`config.mk`:
```
export PLATFORM = asap7
export DESIGN_NAME = or1200_wb_cmd_master
export DESIGN_NICKNAME = d
export VERILOG_FILES = /design/src/rtl/or1200_tb_wb_pkg.sv /design/src/rtl/or1200_wb_cmd_master.sv
export SDC_FILE = /design/constraint.sdc
export NUM_CORES = 1
export LEC_CHECK = 0
export ABC_AREA = 1
export BUFFER_PORTS_ARGS = -buffer_cell BUFx4_ASAP7_75t_R
export CAP_MARGIN = 40
export CORE_AREA = 1 1 15.1 15.3
export CORNER = BC
export DETAILED_ROUTE_END_ITERATION = 10
export DIE_AREA = 0 0 16.1 16.3
export GPL_ROUTABILITY_DRIVEN = 1
export PLACE_DENSITY = 0.87
export SETUP_SLACK_MARGIN = 2.0
export SLEW_MARGIN = 5
export SYNTH_ARGS = -nofsm -noshare
export SYNTH_HDL_FRONTEND = slang
export SYNTH_SLANG_ARGS = --single-unit
```
`constraint.sdc`:
```
# times in ps, capacitances in fF
create_clock -name clk -period 452 [get_ports clk]
set_clock_uncertainty 5 [all_clocks]
set_input_delay 22.6 -clock clk [delete_from_list [all_inputs] [get_ports clk]]
set_output_delay 22.6 -clock clk [all_outputs]
set_load 3 [all_outputs]
```
`src/rtl/or1200_tb_wb_pkg.sv`:
```
// ---------------------------------------------------------------------------
// or1200_tb_wb_pkg
// Shared definitions for the Wishbone command master:
//   state_t      - master FSM states (IDLE, ACTIVE, RSP, BACKOFF)
//   CTI_*        - Wishbone B3 cycle type identifiers
//   BTE_LINEAR   - burst type extension (linear only)
//   burstCti()   - cycle type for the next beat of a command
// ---------------------------------------------------------------------------
package or1200_tb_wb_pkg;

  typedef enum logic [1:0] {
    ST_IDLE    = 2'd0,
    ST_ACTIVE  = 2'd1,
    ST_RSP     = 2'd2,
    ST_BACKOFF = 2'd3
  } state_t;

  localparam logic [2:0] CTI_CLASSIC = 3'b000;
  localparam logic [2:0] CTI_INCR    = 3'b010;
  localparam logic [2:0] CTI_EOB     = 3'b111;

  localparam logic [1:0] BTE_LINEAR  = 2'b00;

  // Cycle type for an upcoming beat: classic for single transfers,
  // incrementing for burst beats, end-of-burst for the final burst beat.
  function automatic logic [2:0] burstCti(input logic isBurst,
                                          input logic isLastBeat);
    logic [2:0] cti;
    cti = CTI_CLASSIC;
    if (isBurst) begin
      cti = isLastBeat ? CTI_EOB : CTI_INCR;
    end
    return cti;
  endfunction

endpackage

```
`src/rtl/or1200_wb_cmd_master.sv`:
```
// ---------------------------------------------------------------------------
// or1200_wb_cmd_master
// Turns simple commands (single-beat write, or incrementing read burst of
// 1..16 beats) into Wishbone B3 master cycles and returns one response per
// beat. Handles slave err/rty terminations and a per-beat timeout.
//
// Ports
//   clk, rst                         clock, synchronous active-high reset
//   cmd_valid/cmd_ready              command handshake
//   cmd_we, cmd_adr, cmd_dat,
//   cmd_sel, cmd_len                 command fields (len = read beats - 1)
//   rsp_valid/rsp_ready              response handshake
//   rsp_dat, rsp_err, rsp_last       response fields
//   wb_cyc_o, wb_stb_o, wb_we_o,
//   wb_adr_o, wb_dat_o, wb_sel_o,
//   wb_cti_o, wb_bte_o               registered Wishbone master outputs
//   wb_ack_i, wb_err_i, wb_rty_i,
//   wb_dat_i                         Wishbone slave terminations and data
// ---------------------------------------------------------------------------
module or1200_wb_cmd_master
  import or1200_tb_wb_pkg::*;
#(
  parameter int TIMEOUT   = 255,
  parameter int MAX_RETRY = 3
) (
  input  logic        clk,
  input  logic        rst,

  input  logic        cmd_valid,
  output logic        cmd_ready,
  input  logic        cmd_we,
  input  logic [31:0] cmd_adr,
  input  logic [31:0] cmd_dat,
  input  logic [3:0]  cmd_sel,
  input  logic [3:0]  cmd_len,

  output logic        rsp_valid,
  input  logic        rsp_ready,
  output logic [31:0] rsp_dat,
  output logic        rsp_err,
  output logic        rsp_last,

  output logic        wb_cyc_o,
  output logic        wb_stb_o,
  output logic        wb_we_o,
  output logic [31:0] wb_adr_o,
  output logic [31:0] wb_dat_o,
  output logic [3:0]  wb_sel_o,
  output logic [2:0]  wb_cti_o,
  output logic [1:0]  wb_bte_o,
  input  logic        wb_ack_i,
  input  logic        wb_err_i,
  input  logic        wb_rty_i,
  input  logic [31:0] wb_dat_i
);

  localparam logic [15:0] TMO_LAST = 16'(TIMEOUT - 1);
  localparam logic [15:0] RTY_MAX  = 16'(MAX_RETRY);

  state_t      r_state;
  logic        r_cyc;
  logic        r_stb;
  logic        r_we;
  logic [31:0] r_adr;
  logic [31:0] r_dat;
  logic [3:0]  r_sel;
  logic [2:0]  r_cti;
  logic        r_rspValid;
  logic [31:0] r_rspDat;
  logic        r_rspErr;
  logic        r_rspLast;
  logic [3:0]  r_beatsLeft;
  logic [15:0] r_tmo;
  logic [15:0] r_rty;

  logic        w_termErr;
  logic        w_termAck;
  logic        w_termRty;
  logic        w_noTerm;
  logic        w_lastBeat;
  logic        w_fail;
  logic        w_isBurst;
  logic        w_unused;

  // err dominates, ack beats rty, rty only counts when alone.
  assign w_termErr  = wb_err_i;
  assign w_termAck  = wb_ack_i & ~wb_err_i;
  assign w_termRty  = wb_rty_i & ~wb_ack_i & ~wb_err_i;
  assign w_noTerm   = ~wb_ack_i & ~wb_err_i & ~wb_rty_i;
  assign w_lastBeat = (r_beatsLeft == 4'd0);
  assign w_isBurst  = (r_cti != CTI_CLASSIC);

  // Any of these ends the command with an error response.
  assign w_fail = w_termErr
                | (w_termRty & (r_rty >= RTY_MAX))
                | (w_noTerm  & (r_tmo >= TMO_LAST));

  // Address bits [1:0] are ignored; the bus address is always word aligned.
  assign w_unused = &{1'b0, cmd_adr[1:0]};

  assign cmd_ready = (r_state == ST_IDLE) && !rst;

  assign rsp_valid = r_rspValid;
  assign rsp_dat   = r_rspDat;
  assign rsp_err   = r_rspErr;
  assign rsp_last  = r_rspLast;

  assign wb_cyc_o  = r_cyc;
  assign wb_stb_o  = r_stb;
  assign wb_we_o   = r_we;
  assign wb_adr_o  = r_adr;
  assign wb_dat_o  = r_dat;
  assign wb_sel_o  = r_sel;
  assign wb_cti_o  = r_cti;
  assign wb_bte_o  = BTE_LINEAR;

  // Master FSM. Every bus and response output is a register written here,
  // so the slave may terminate combinationally without creating a loop.
  always_ff @(posedge clk) begin
    if (rst) begin
      r_state     <= ST_IDLE;
      r_cyc       <= 1'b0;
      r_stb       <= 1'b0;
      r_we        <= 1'b0;
      r_adr       <= 32'd0;
      r_dat       <= 32'd0;
      r_sel       <= 4'd0;
      r_cti       <= CTI_CLASSIC;
      r_rspValid  <= 1'b0;
      r_rspDat    <= 32'd0;
      r_rspErr    <= 1'b0;
      r_rspLast   <= 1'b0;
      r_beatsLeft <= 4'd0;
      r_tmo       <= 16'd0;
      r_rty       <= 16'd0;
    end else begin
      case (r_state)
        ST_IDLE: begin
          if (cmd_valid) begin
            r_state     <= ST_ACTIVE;
            r_cyc       <= 1'b1;
            r_stb       <= 1'b1;
            r_we        <= cmd_we;
            r_adr       <= {cmd_adr[31:2], 2'b00};
            r_dat       <= cmd_dat;
            r_sel       <= cmd_we ? cmd_sel : 4'hF;
            r_beatsLeft <= cmd_we ? 4'd0 : cmd_len;
            r_cti       <= burstCti(!cmd_we && (cmd_len != 4'd0),
                                    1'b0);
            r_tmo       <= 16'd0;
            r_rty       <= 16'd0;
          end
        end

        ST_ACTIVE: begin
          if (w_fail) begin
            // Abandon the rest of the command; cyc drops with the response.
            r_state     <= ST_RSP;
            r_cyc       <= 1'b0;
            r_stb       <= 1'b0;
            r_rspValid  <= 1'b1;
            r_rspDat    <= 32'd0;
            r_rspErr    <= 1'b1;
            r_rspLast   <= 1'b1;
            r_beatsLeft <= 4'd0;
          end else if (w_termAck) begin
            r_state    <= ST_RSP;
            r_stb      <= 1'b0;
            // cyc is held across the response only while beats remain.
            r_cyc      <= !w_lastBeat;
            r_rspValid <= 1'b1;
            r_rspDat   <= r_we ? 32'd0 : wb_dat_i;
            r_rspErr   <= 1'b0;
            r_rspLast  <= w_lastBeat;
            r_adr      <= r_adr + 32'd4;
            r_rty      <= 16'd0;
            if (!w_lastBeat) begin
              r_beatsLeft <= r_beatsLeft - 4'd1;
              r_cti       <= burstCti(w_isBurst, r_beatsLeft == 4'd1);
            end
          end else if (w_termRty) begin
            r_state <= ST_BACKOFF;
            r_cyc   <= 1'b0;
            r_stb   <= 1'b0;
            r_rty   <= r_rty + 16'd1;
          end else begin
            r_tmo <= r_tmo + 16'd1;
          end
        end

        ST_BACKOFF: begin
          // Reissue the same beat after a single idle bus cycle.
          r_state <= ST_ACTIVE;
          r_cyc   <= 1'b1;
          r_stb   <= 1'b1;
          r_tmo   <= 16'd0;
        end

        ST_RSP: begin
          if (rsp_ready) begin
            r_rspValid <= 1'b0;
            // A held cyc means more beats of this command are pending.
            if (r_cyc) begin
              r_state <= ST_ACTIVE;
              r_stb   <= 1'b1;
              r_tmo   <= 16'd0;
              r_rty   <= 16'd0;
            end else begin
              r_state <= ST_IDLE;
            end
          end
        end

        default: begin
          r_state <= ST_IDLE;
          r_cyc   <= 1'b0;
          r_stb   <= 1'b0;
        end
      endcase
    end
  end

endmodule

```
; ---- After elaboration in Yosys (flattened, before gate mapping)
; Index checks and enable logic that the tools add are counted.
; W data, S select, Z words.
[totals]
reg_bits = 147
input_bits = 112
output_inout_bits = 112
[op_classes]
n_eq_ne = 16
n_reduce_logical = 25
n_addsub = 4
muxes = 58
magnitude_cmp = 2
n_bitwise = 12
[ops]
columns = operator, count
row1 = $mux W32, 6
row2 = $mux W16, 9
row3 = $pmux W16 S4, 1
row4 = $pmux W32 S2, 1
row5 = $pmux W16 S3, 1
row6 = $add A16 B1 Y16 const B, 2
row7 = $add A32 B3 Y32 const B, 1
row8 = $mux W4, 6
row9 = $mux W3, 6
row10 = $ge A16 B2 Y1 const B, 1
row11 = $ge A16 B8 Y1 const B, 1
row12 = $mux W1, 16
row13 = $ne A2 B2 Y1 const B, 8
row14 = $mux W2, 6
row15 = $reduce_and A4 Y1, 3
row16 = $reduce_and A6 Y1, 2
row17 = $ne A3 B3 Y1 const B, 3
row18 = $reduce_and A3 Y1, 3
row19 = $reduce_bool A3 Y1, 3
row20 = $pmux W2 S4, 1
row21 = $pmux W4 S2, 1
row22 = $and A1 B1 Y1, 7
row23 = $pmux W3 S2, 1
row24 = $reduce_bool A2 Y1, 3
row25 = 17 further kinds, 25

; ---- Logic depth before layout (Yosys ltp)
; Gate-level depths: netlist (run 1).
[logic_depth]
depth_word = 8
ltp_mapped = 11
depth_no_buf = 11

; ---- Least setup slack after synthesis (run 1)
; OpenSTA, ideal clock, no wires.
[synth_timing]
path_type = register to register
start = register r_state[0]
end = register r_tmo[10]
slack_ps = 230.4
synth_period_minus_slack_ps = 221.6
path_stages_with_launch = 10
arrival_time_ps = 201.5
setup_time_ps = 15.1
cell_sequence = DFFHQNx1 INVx2 NOR2x1 INVx1 OAI21x1 AO21x2 AOI21x1 NAND2x2 BUFx6f AND3x4
[synth_between]
elab_chain_len = 3
[synth_lines]
columns = item, line
row1 = "start, declared", or1200_wb_cmd_master.sv:60  ; state_t r_state;
row2 = "start signal, assigned", or1200_wb_cmd_master.sv:121  ; r_state <= ST_IDLE;
row3 = "start signal, assigned", or1200_wb_cmd_master.sv:140  ; r_state <= ST_ACTIVE;
row4 = "start signal, assigned", or1200_wb_cmd_master.sv:158  ; r_state <= ST_RSP;
row5 = "$eq A2 B1 Y1, or another cell as far along", or1200_wb_cmd_master.sv:137  ; case (r_state)
row6 = $ne A2 B2 Y1 (no line), --
row7 = $reduce_and A6 Y1 (no line), --
row8 = "end signal, assigned", or1200_wb_cmd_master.sv:187  ; r_tmo <= r_tmo + 16'd1;
row9 = "end, declared", or1200_wb_cmd_master.sv:73  ; logic [15:0] r_tmo;
; Parallel ways exist; a longest one is shown, timed or not.
; A chain may end at the register's enable or synchronous reset.

; ---- Final worst setup path (run 1)
[layout_timing]
start = register r_state[1]
end = register r_adr[13], in the netlist wb_adr_o[13]
[layout_between]
elab_chain_len = 3
[layout_lines]
columns = item, line
row1 = $eq A2 B1 Y1 / $logic_not A2 Y1 (equally long branches), or1200_wb_cmd_master.sv:137
row2 = $ne A2 B2 Y1 (no line) / $reduce_bool A2 Y1 (equally long branches), --
row3 = $reduce_and A4 Y1 (no line), --
row4 = "end signal, assigned", or1200_wb_cmd_master.sv:144  ; r_adr <= {cmd_adr[31:2], 2'b00};
row5 = "end signal, assigned", or1200_wb_cmd_master.sv:175  ; r_adr <= r_adr + 32'd4;
row6 = "end, declared", or1200_wb_cmd_master.sv:64  ; logic [31:0] r_adr;
; Parallel ways exist; a longest one is shown, timed or not.

==> qor.yml, run 1 <==
nNetsFinal: 1462
post-cts-setup-buffers: 0
gp_congestion: 0.5431
clk_latency_ps: 63
htree_levels: 4
drt_iter0_markers: 160
synth_top_area_share_pct: 36.53
reg2regPathDepth: 8
setup-violations-final: 0
timing.rr.start: "r_state[1]$_SDFFE_PP0P_"
min_period_ps: 322.3
r2r-end: "wb_adr_o[13]$_SDFFE_PP0P_"
design.die.area_um2: 262.4
cts_resized: 0
hpwl_um: 1737
cp-endpoint: "wb_adr_o[13]$_SDFFE_PP0P_"
clk_pin_slew_ps: 12
ys_seq_area_share_pct: 36.53
synth_top_area_cell: "DFFHQNx1"
clock-sinks: 144
worst_setup_path_end_kind: "flip-flop"
yosysWarningCount: 1
numCtsBuffers: 17
drt_pass1_iterations: 3
r2r_setup_slack_ps: 130
synth_cell_types: 33
drv_slew: 0
synthTopCellsByArea: "DFFHQNx1 (37%), NAND2x1 (11%), OA21x2 (8.9%)"
syn-cell-area_um2: 114.9
ys.flop_type: "DFFHQNx1"
mostFrequentLayoutCell: "BUFx2"
slew_headroom_pct: 24.54
totalWireLength_um: 2988
grt.overflow.total: 0
grt_pass1_wl_um: 4742
area_growth_pct: 38.84
track_usage_pct: 13.92
fp.dieW_um: 16.10
wl_per_cell_um: 2.037
cap_violations: 0
post_route_cells_drive_above_1_share_pct: 46.88
hp-class: "in2reg"
vias_per_cell: 6.702
start_util_pct: 58.31
ir_drop_mv: 5.343
wl_m4_um: 366
crit_path_start: "r_state[1]$_SDFFE_PP0P_"
io_buffers: 217
worst_pin_slew_ps: 241.5
rsz0062_at_grt: "false"
core_area_um2: 197.1
async_reset_ff_share_pct: 0
grt_max_degree: 53
netlist_instances: 942
core.rowCount: 52
final_cell_mix: "BUFx2 (220), BUFx4 (218), INVx1 (145)"
drc: 0
syn_avg_cell_area_um2: 0.1220
cp-start-kind: "flip-flop"
grt_pass1_vias: 9419
powerDensity_nw_per_um2: 14630
max_clock_freq_mhz: 3103
root_buffer: "BUFx4"
hold_viol: 0
status: "finished, final reports clean"
ioPinCount: 224
drt-m2-wl_um: 976
timing.final.crit_share_pct: 71.30
wl_m3_um: 1514
path_class: "reg2reg"
p_leak_uw: 0.1003
antenna_left: 0
clockBufferDepth: 2
report.power.total_uw: 2335
die_h_um: 16.30
tns_ps: 0
yosys_register_bits: 144
fillerInstances: 765
cts_hold_buffers: 219
num_vias: 9832
worstPathMaxFanout: 28
worst_ep_required_time_ps: 493
cp.arrival_ps: 363
diodes: 0
cts_tree: "done"
dr.max_layer_used: "M5"
[state kept, by name, summed over array words and instances, names as in the netlist, 2 cells and up]
register	flops
wb_dat_o	32
r_rty	16
wb_sel_o	4
r_tmo	16
rsp_dat	32
wb_adr_o	30
wb_cti_o	2
r_beatsLeft	4
r_state	2
[layout make-up]
type	instances	area, um^2	share of cell area, %
Clock buffer	27	6.576	4.120
Multi-Input combinational cell	583	61.27	38.39
Inverter	154	6.882	4.312
Timing Repair Buffer	446	39.23	24.58
Tie cell	4	0.1750	0.1096
Clock inverter	5	0.4374	0.2741
Sequential cell	144	41.99	26.31
Tap cell	104	3.033	1.900
[cell families after synthesis]
kind of cell,synth area share [%]
simple gates,27.64
other cells,0.03805
compound gates,24.54
xor+xnor,1.116
buf+inv,10.13
flops,36.53
[how the worst min path moves through the flow]
stage	startpoint	to	slack (ps)	cells past startpoint
4_1_cts	cmd_adr[4]	wb_adr_o[4]$_SDFFE_PP0P_	0.09	5
5_1_grt	cmd_adr[4]	wb_adr_o[4]$_SDFFE_PP0P_	0.07	5
3_5_place_dp	wb_adr_o[20]$_SDFFE_PP0P_	wb_adr_o[20]$_SDFFE_PP0P_	31	1
6_report	cmd_adr[4]	wb_adr_o[4]$_SDFFE_PP0P_	2	5
3_3_place_gp	wb_adr_o[20]$_SDFFE_PP0P_	wb_adr_o[20]$_SDFFE_PP0P_	31	1
2_1_floorplan	cmd_dat[5]	wb_dat_o[5]$_SDFFE_PP0P_	23	1
[power by group]
| part | switching, uW | internal [uW] | leakage, uW | total (uW) |
|---|---|---|---|---|
| sequential | 61.9 | 630 | 0.0235 | 692 |
| clock | 211 | 422 | 0.00676 | 633 |
| combinational | 554 | 456 | 0.0701 | 1010 |
[routing by layer]
| layer | track usage, % | vias up |
|---|---|---|
| M2 | 28.84 | 5139 |
| M7 | 0 | - |
| M1 | - | 3841 |
| M3 | 29.31 | 702 |
| M4 | 4.965 | 150 |
| M6 | 0 | 0 |
| M5 | 4.553 | 0 |
[synth_stat cells, types with 5 or more instances]
master / count
INVx2: 6
NAND3x1: 11
DFFHQNx1: 144
INVx1: 147
OR4x1: 33
AND2x2: 18
OA21x2: 100
NOR3x1: 20
AO21x1: 45
AND3x1: 14
NOR2x1: 57
AOI21x1: 73
XOR2x2: 8
OA211x2: 8
OAI21x1: 28
BUFx3: 5
BUFx2: 49
NAND2x1: 140
AND3x4: 8
[per-stage QoR]
| step | area, um^2 | utilization [%] | setup slack (ps) | cells | hold slack (ps) |
|---|---|---|---|---|---|
| final | 159.6 | 80.96 | 129.7 | 1467 | 1.754 |
| after global routing | 159.6 | 80.96 | 124.8 | 1467 | 0.06860 |
| after CTS | 159.5 | 80.92 | 140.4 | 1466 | 0.09295 |
| after detailed placement | 136.5 | 69.27 | 138.0 | 1215 | 31.14 |
| after global placement | 136.2 | 69.08 | 139.1 | 1213 | 30.96 |
| after floorplan | 115.1 | - | 230.4 | 945 | 23.17 |
[worst max-delay path: stages, from the launching register on]
cell and delay [ps]:
DFFHQNx1 61, INVx2 20, NOR2x2 32, AND2x2 32
NOR2x2 37, INVx3 41, AO21x1 25, AO21x1 20
AOI221x1 13
No activity file was read; power rests on OpenSTA's default activity.
==> run 2, diff against run 1 <==
- ABC_AREA: 1 -> 0
- CORE_AREA: 1 1 15.1 15.3 -> 1 1 15 15.2
- DIE_AREA: 0 0 16.1 16.3 -> 0 0 16 16.2
- PLACE_DENSITY: 0.87 -> 0.81
- clock period: 452 -> 310 ps (I/O delays scaled with it)
==> qor.yml, run 2 <==
status: "finished, final reports clean"
timing.rr.start: "r_tmo[2]$_SDFFE_PP0P_"
synth-xor-area-share_pct: 0.3115  # -0.80 points
synth_top_area_cell: "DFFHQNx1"
synth_top_area_share_pct: 40.78  # +4.3 points
syn_avg_cell_area_um2: 0.1279  # +4.8%
hold_depth: 5  # unchanged
tns_ps: 0  # unchanged
synthTopCellsByArea: "DFFHQNx1 (41%), OA211x2 (6.3%), INVx1 (5.7%)"
cp_slowest_cell: "AO21x2"
final_cell_mix: "BUFx2 (257), BUFx4 (218), DFFHQNx1 (144)"
crit_buf_inv: 1  # -1
ioPinCount: 224  # unchanged
clk_pin_slew_ps: 16  # +3 ps
core_area_um2: 195.6  # -0.77%
p_int_uw: 1607  # +6.6%
hp-class: "in2reg"
drt_iter0_markers: 346  # +120%
clock-sinks: 144  # unchanged
ys_seq_area_share_pct: 40.78  # +4.3 points
wl_per_cell_um: 2.218  # +8.9%
cap_violations: 0  # unchanged
start_util_pct: 52.64  # -5.7 points
post-cts-setup-buffers: 0  # unchanged
setup-violations-final: 0  # unchanged
area_growth_pct: 46.05
drv_slew: 0  # unchanged
worst_pin_slew_ps: 108.9  # -132.6 ps
yosys-top-cells-count: "DFFHQNx1 (144), INVx1 (134), OA211x2 (56)"
crit_chain: "OR4x1, OA211x2, OA221x2, AO21x2, AO32x1, BUFx2"
worstPathMaxFanout: 35  # +25%
core.rowCount: 52  # unchanged
cts_tree: "done"
path_class: "reg2reg"
htree_levels: 4  # unchanged
netlist_instances: 805  # -15%
numCtsBuffers: 17  # unchanged
reg2regPathDepth: 6  # -2
p_switching_uw: 630.1  # -24%
final_util_pct: 76.88  # -4.1 points
drc: 0  # unchanged
slew_headroom_pct: 65.98  # +41 points
root_buffer: "BUFx4"
min_to: "rsp_dat[20]$_SDFFE_PP0P_"
io_buffers: 217  # unchanged
dp.cells: 1077  # -11%
antenna_left: 0  # unchanged
whs_ps: 1.844  # +0.09001 ps
grt.overflow.total: 0  # unchanged
ys.flop_type: "DFFHQNx1"
worst_ep_required_time_ps: 364  # -129 ps
synth_compound_area_share_pct: 27.73  # +3.2 points
synth_cell_types: 37  # +12%
synth_comb_area_leader: "compound AO/OA/AOI/OAI gates"
async_reset_ff_share_pct: 0  # unchanged
gp_congestion: 0.5775  # +6.3%
ir_drop_mv: 6.115  # +14%
num_vias: 9872  # +0.41%
min_period_ps: 281.4  # -40.89 ps
design.die.area_um2: 259.2  # -1.2%
p_comb_share_pct: 24.0  # -19 points
yosysMostFrequentCell: "DFFHQNx1"
clockBufferDepth: 2  # unchanged
post_route_cells_drive_above_1_share_pct: 53.09  # +6.2 points
die_h_um: 16.20  # -0.61%
yosysWarningCount: 1  # unchanged
critPathMaxStageDelay_ps: 49  # -12 ps
hold_viol: 0  # unchanged
cp.arrival_ps: 335  # -28 ps
syn-cell-area_um2: 103.0  # -10%
p_clk_share_pct: 40.0  # +13 points
grt_pass1_vias: 8990  # -4.6%
grt_max_degree: 56  # +5.7%
fp.dieW_um: 16  # -0.62%
yosys_register_bits: 144  # unchanged
grt_pass1_wl_um: 4493  # -5.3%
max_clock_freq_mhz: 3554  # +15%
rsz0062_at_grt: "false"
mostFrequentLayoutCell: "BUFx2"
yosys.area_share.adder_pct: 0  # unchanged
powerDensity_nw_per_um2: 14880  # +1.7%
clk_latency_ps: 64  # about the same
finalNonFillerCells: 1366  # -6.9%
critPathTopFamily: "compound AO/OA/AOI/OAI gates"
r2r-end: "rsp_dat[17]$_SDFFE_PP0P_"
nNetsFinal: 1361  # -6.9%
hpwl_um: 1692  # -2.6%
track_usage_pct: 13.24  # -0.68 points
totalWireLength_um: 3030  # +1.4%
synthSimpleGateAreaFrac_pct: 20.39  # -7.2 points
cp-start-kind: "flip-flop"
r2r_setup_slack_ps: 29  # -101 ps
timing.final.crit_share_pct: 90.76  # +19 points
drt_pass1_iterations: 4  # +1
diodes: 0  # unchanged
p_leak_uw: 0.09532  # -4.9%
holdCritStartpoint: "wb_dat_i[20]"
vias_per_cell: 7.227  # +7.8%
swShare_pct: 28.16  # -7.2 points
pwr-share-seq_pct: 36.0  # +6.4 points
worst_setup_path_end_kind: "flip-flop"
## run 2: repair_timing
action	4_1_cts	5_1_grt
hold buffers	223	34
hold endpoints to repair	108	36
gates resized for setup	0	0
## run 2: cells by family after synthesis
logic type      after synthesis
compound gates              239
xor+xnor                      2
buf+inv                     198
flops                       144
other cells                   1
simple gates                221
## run 2: cell type report
cell class	instances	area (um^2)
Multi-Input combinational cell	462	49.86
Sequential cell	144	41.99
Clock inverter	9	1.720
Tap cell	104	3.033
Clock buffer	23	5.672
Fill cell	776	45.23
Timing Repair Buffer	486	42.05
Inverter	134	5.876
Tie cell	4	0.1750
## run 2: worst max path at each step
stage / start / end / slack (ps) / cells past startpoint
3_3_place_gp: r_tmo[2]$_SDFFE_PP0P_ / rsp_dat[30]$_SDFFE_PP0P_ / 49 / 5
5_1_grt: r_tmo[2]$_SDFFE_PP0P_ / rsp_dat[17]$_SDFFE_PP0P_ / 22 / 6
6_report: r_tmo[2]$_SDFFE_PP0P_ / rsp_dat[17]$_SDFFE_PP0P_ / 29 / 6
2_1_floorplan: r_tmo[2]$_SDFFE_PP0P_ / rsp_dat[26]$_SDFFE_PP0P_ / 76 / 7
3_5_place_dp: r_tmo[2]$_SDFFE_PP0P_ / rsp_dat[17]$_SDFFE_PP0P_ / 45 / 5
4_1_cts: r_tmo[2]$_SDFFE_PP0P_ / rsp_dat[1]$_SDFFE_PP0P_ / 34 / 6
## run 2: worst register-to-register path, stage by stage, from the launching register on
cell and delay, ps:
DFFHQNx1 49, OR4x1 38, OA211x2 35, OA221x2 39, AO21x2 50, AO32x1 47, BUFx2 15
## run 2: routing by layer
layer	up-vias	global-route usage, %	wire, um	share of wire [%]
M2	5152	29.78	1012	33
M6	0	0	0	0
M4	143	3.407	374	12
M3	840	27.33	1519	50
M5	0	3.755	123	4.1
M7	-	0	0	0
M1	3737	-	-	-
## run 2: power by group through the flow
stage	Combinational [uW]	Sequential (uW)	Clock, uW
finish	537	806	894
global route	556	808	918
CTS	518	805	897
detailed placement	458	826	0
global placement	454	826	0
floorplan	315	822	0
## run 2: per-stage QoR
stage	worst slack (ps)	area [um^2]	total power, uW
after floorplan	76.38	103.1	1137
after global routing	22.10	150.4	2281
after detailed placement	45.45	124.3	1284
final	28.63	150.4	2237
after CTS	34.26	147.9	2220
after global placement	49.30	124.1	1280
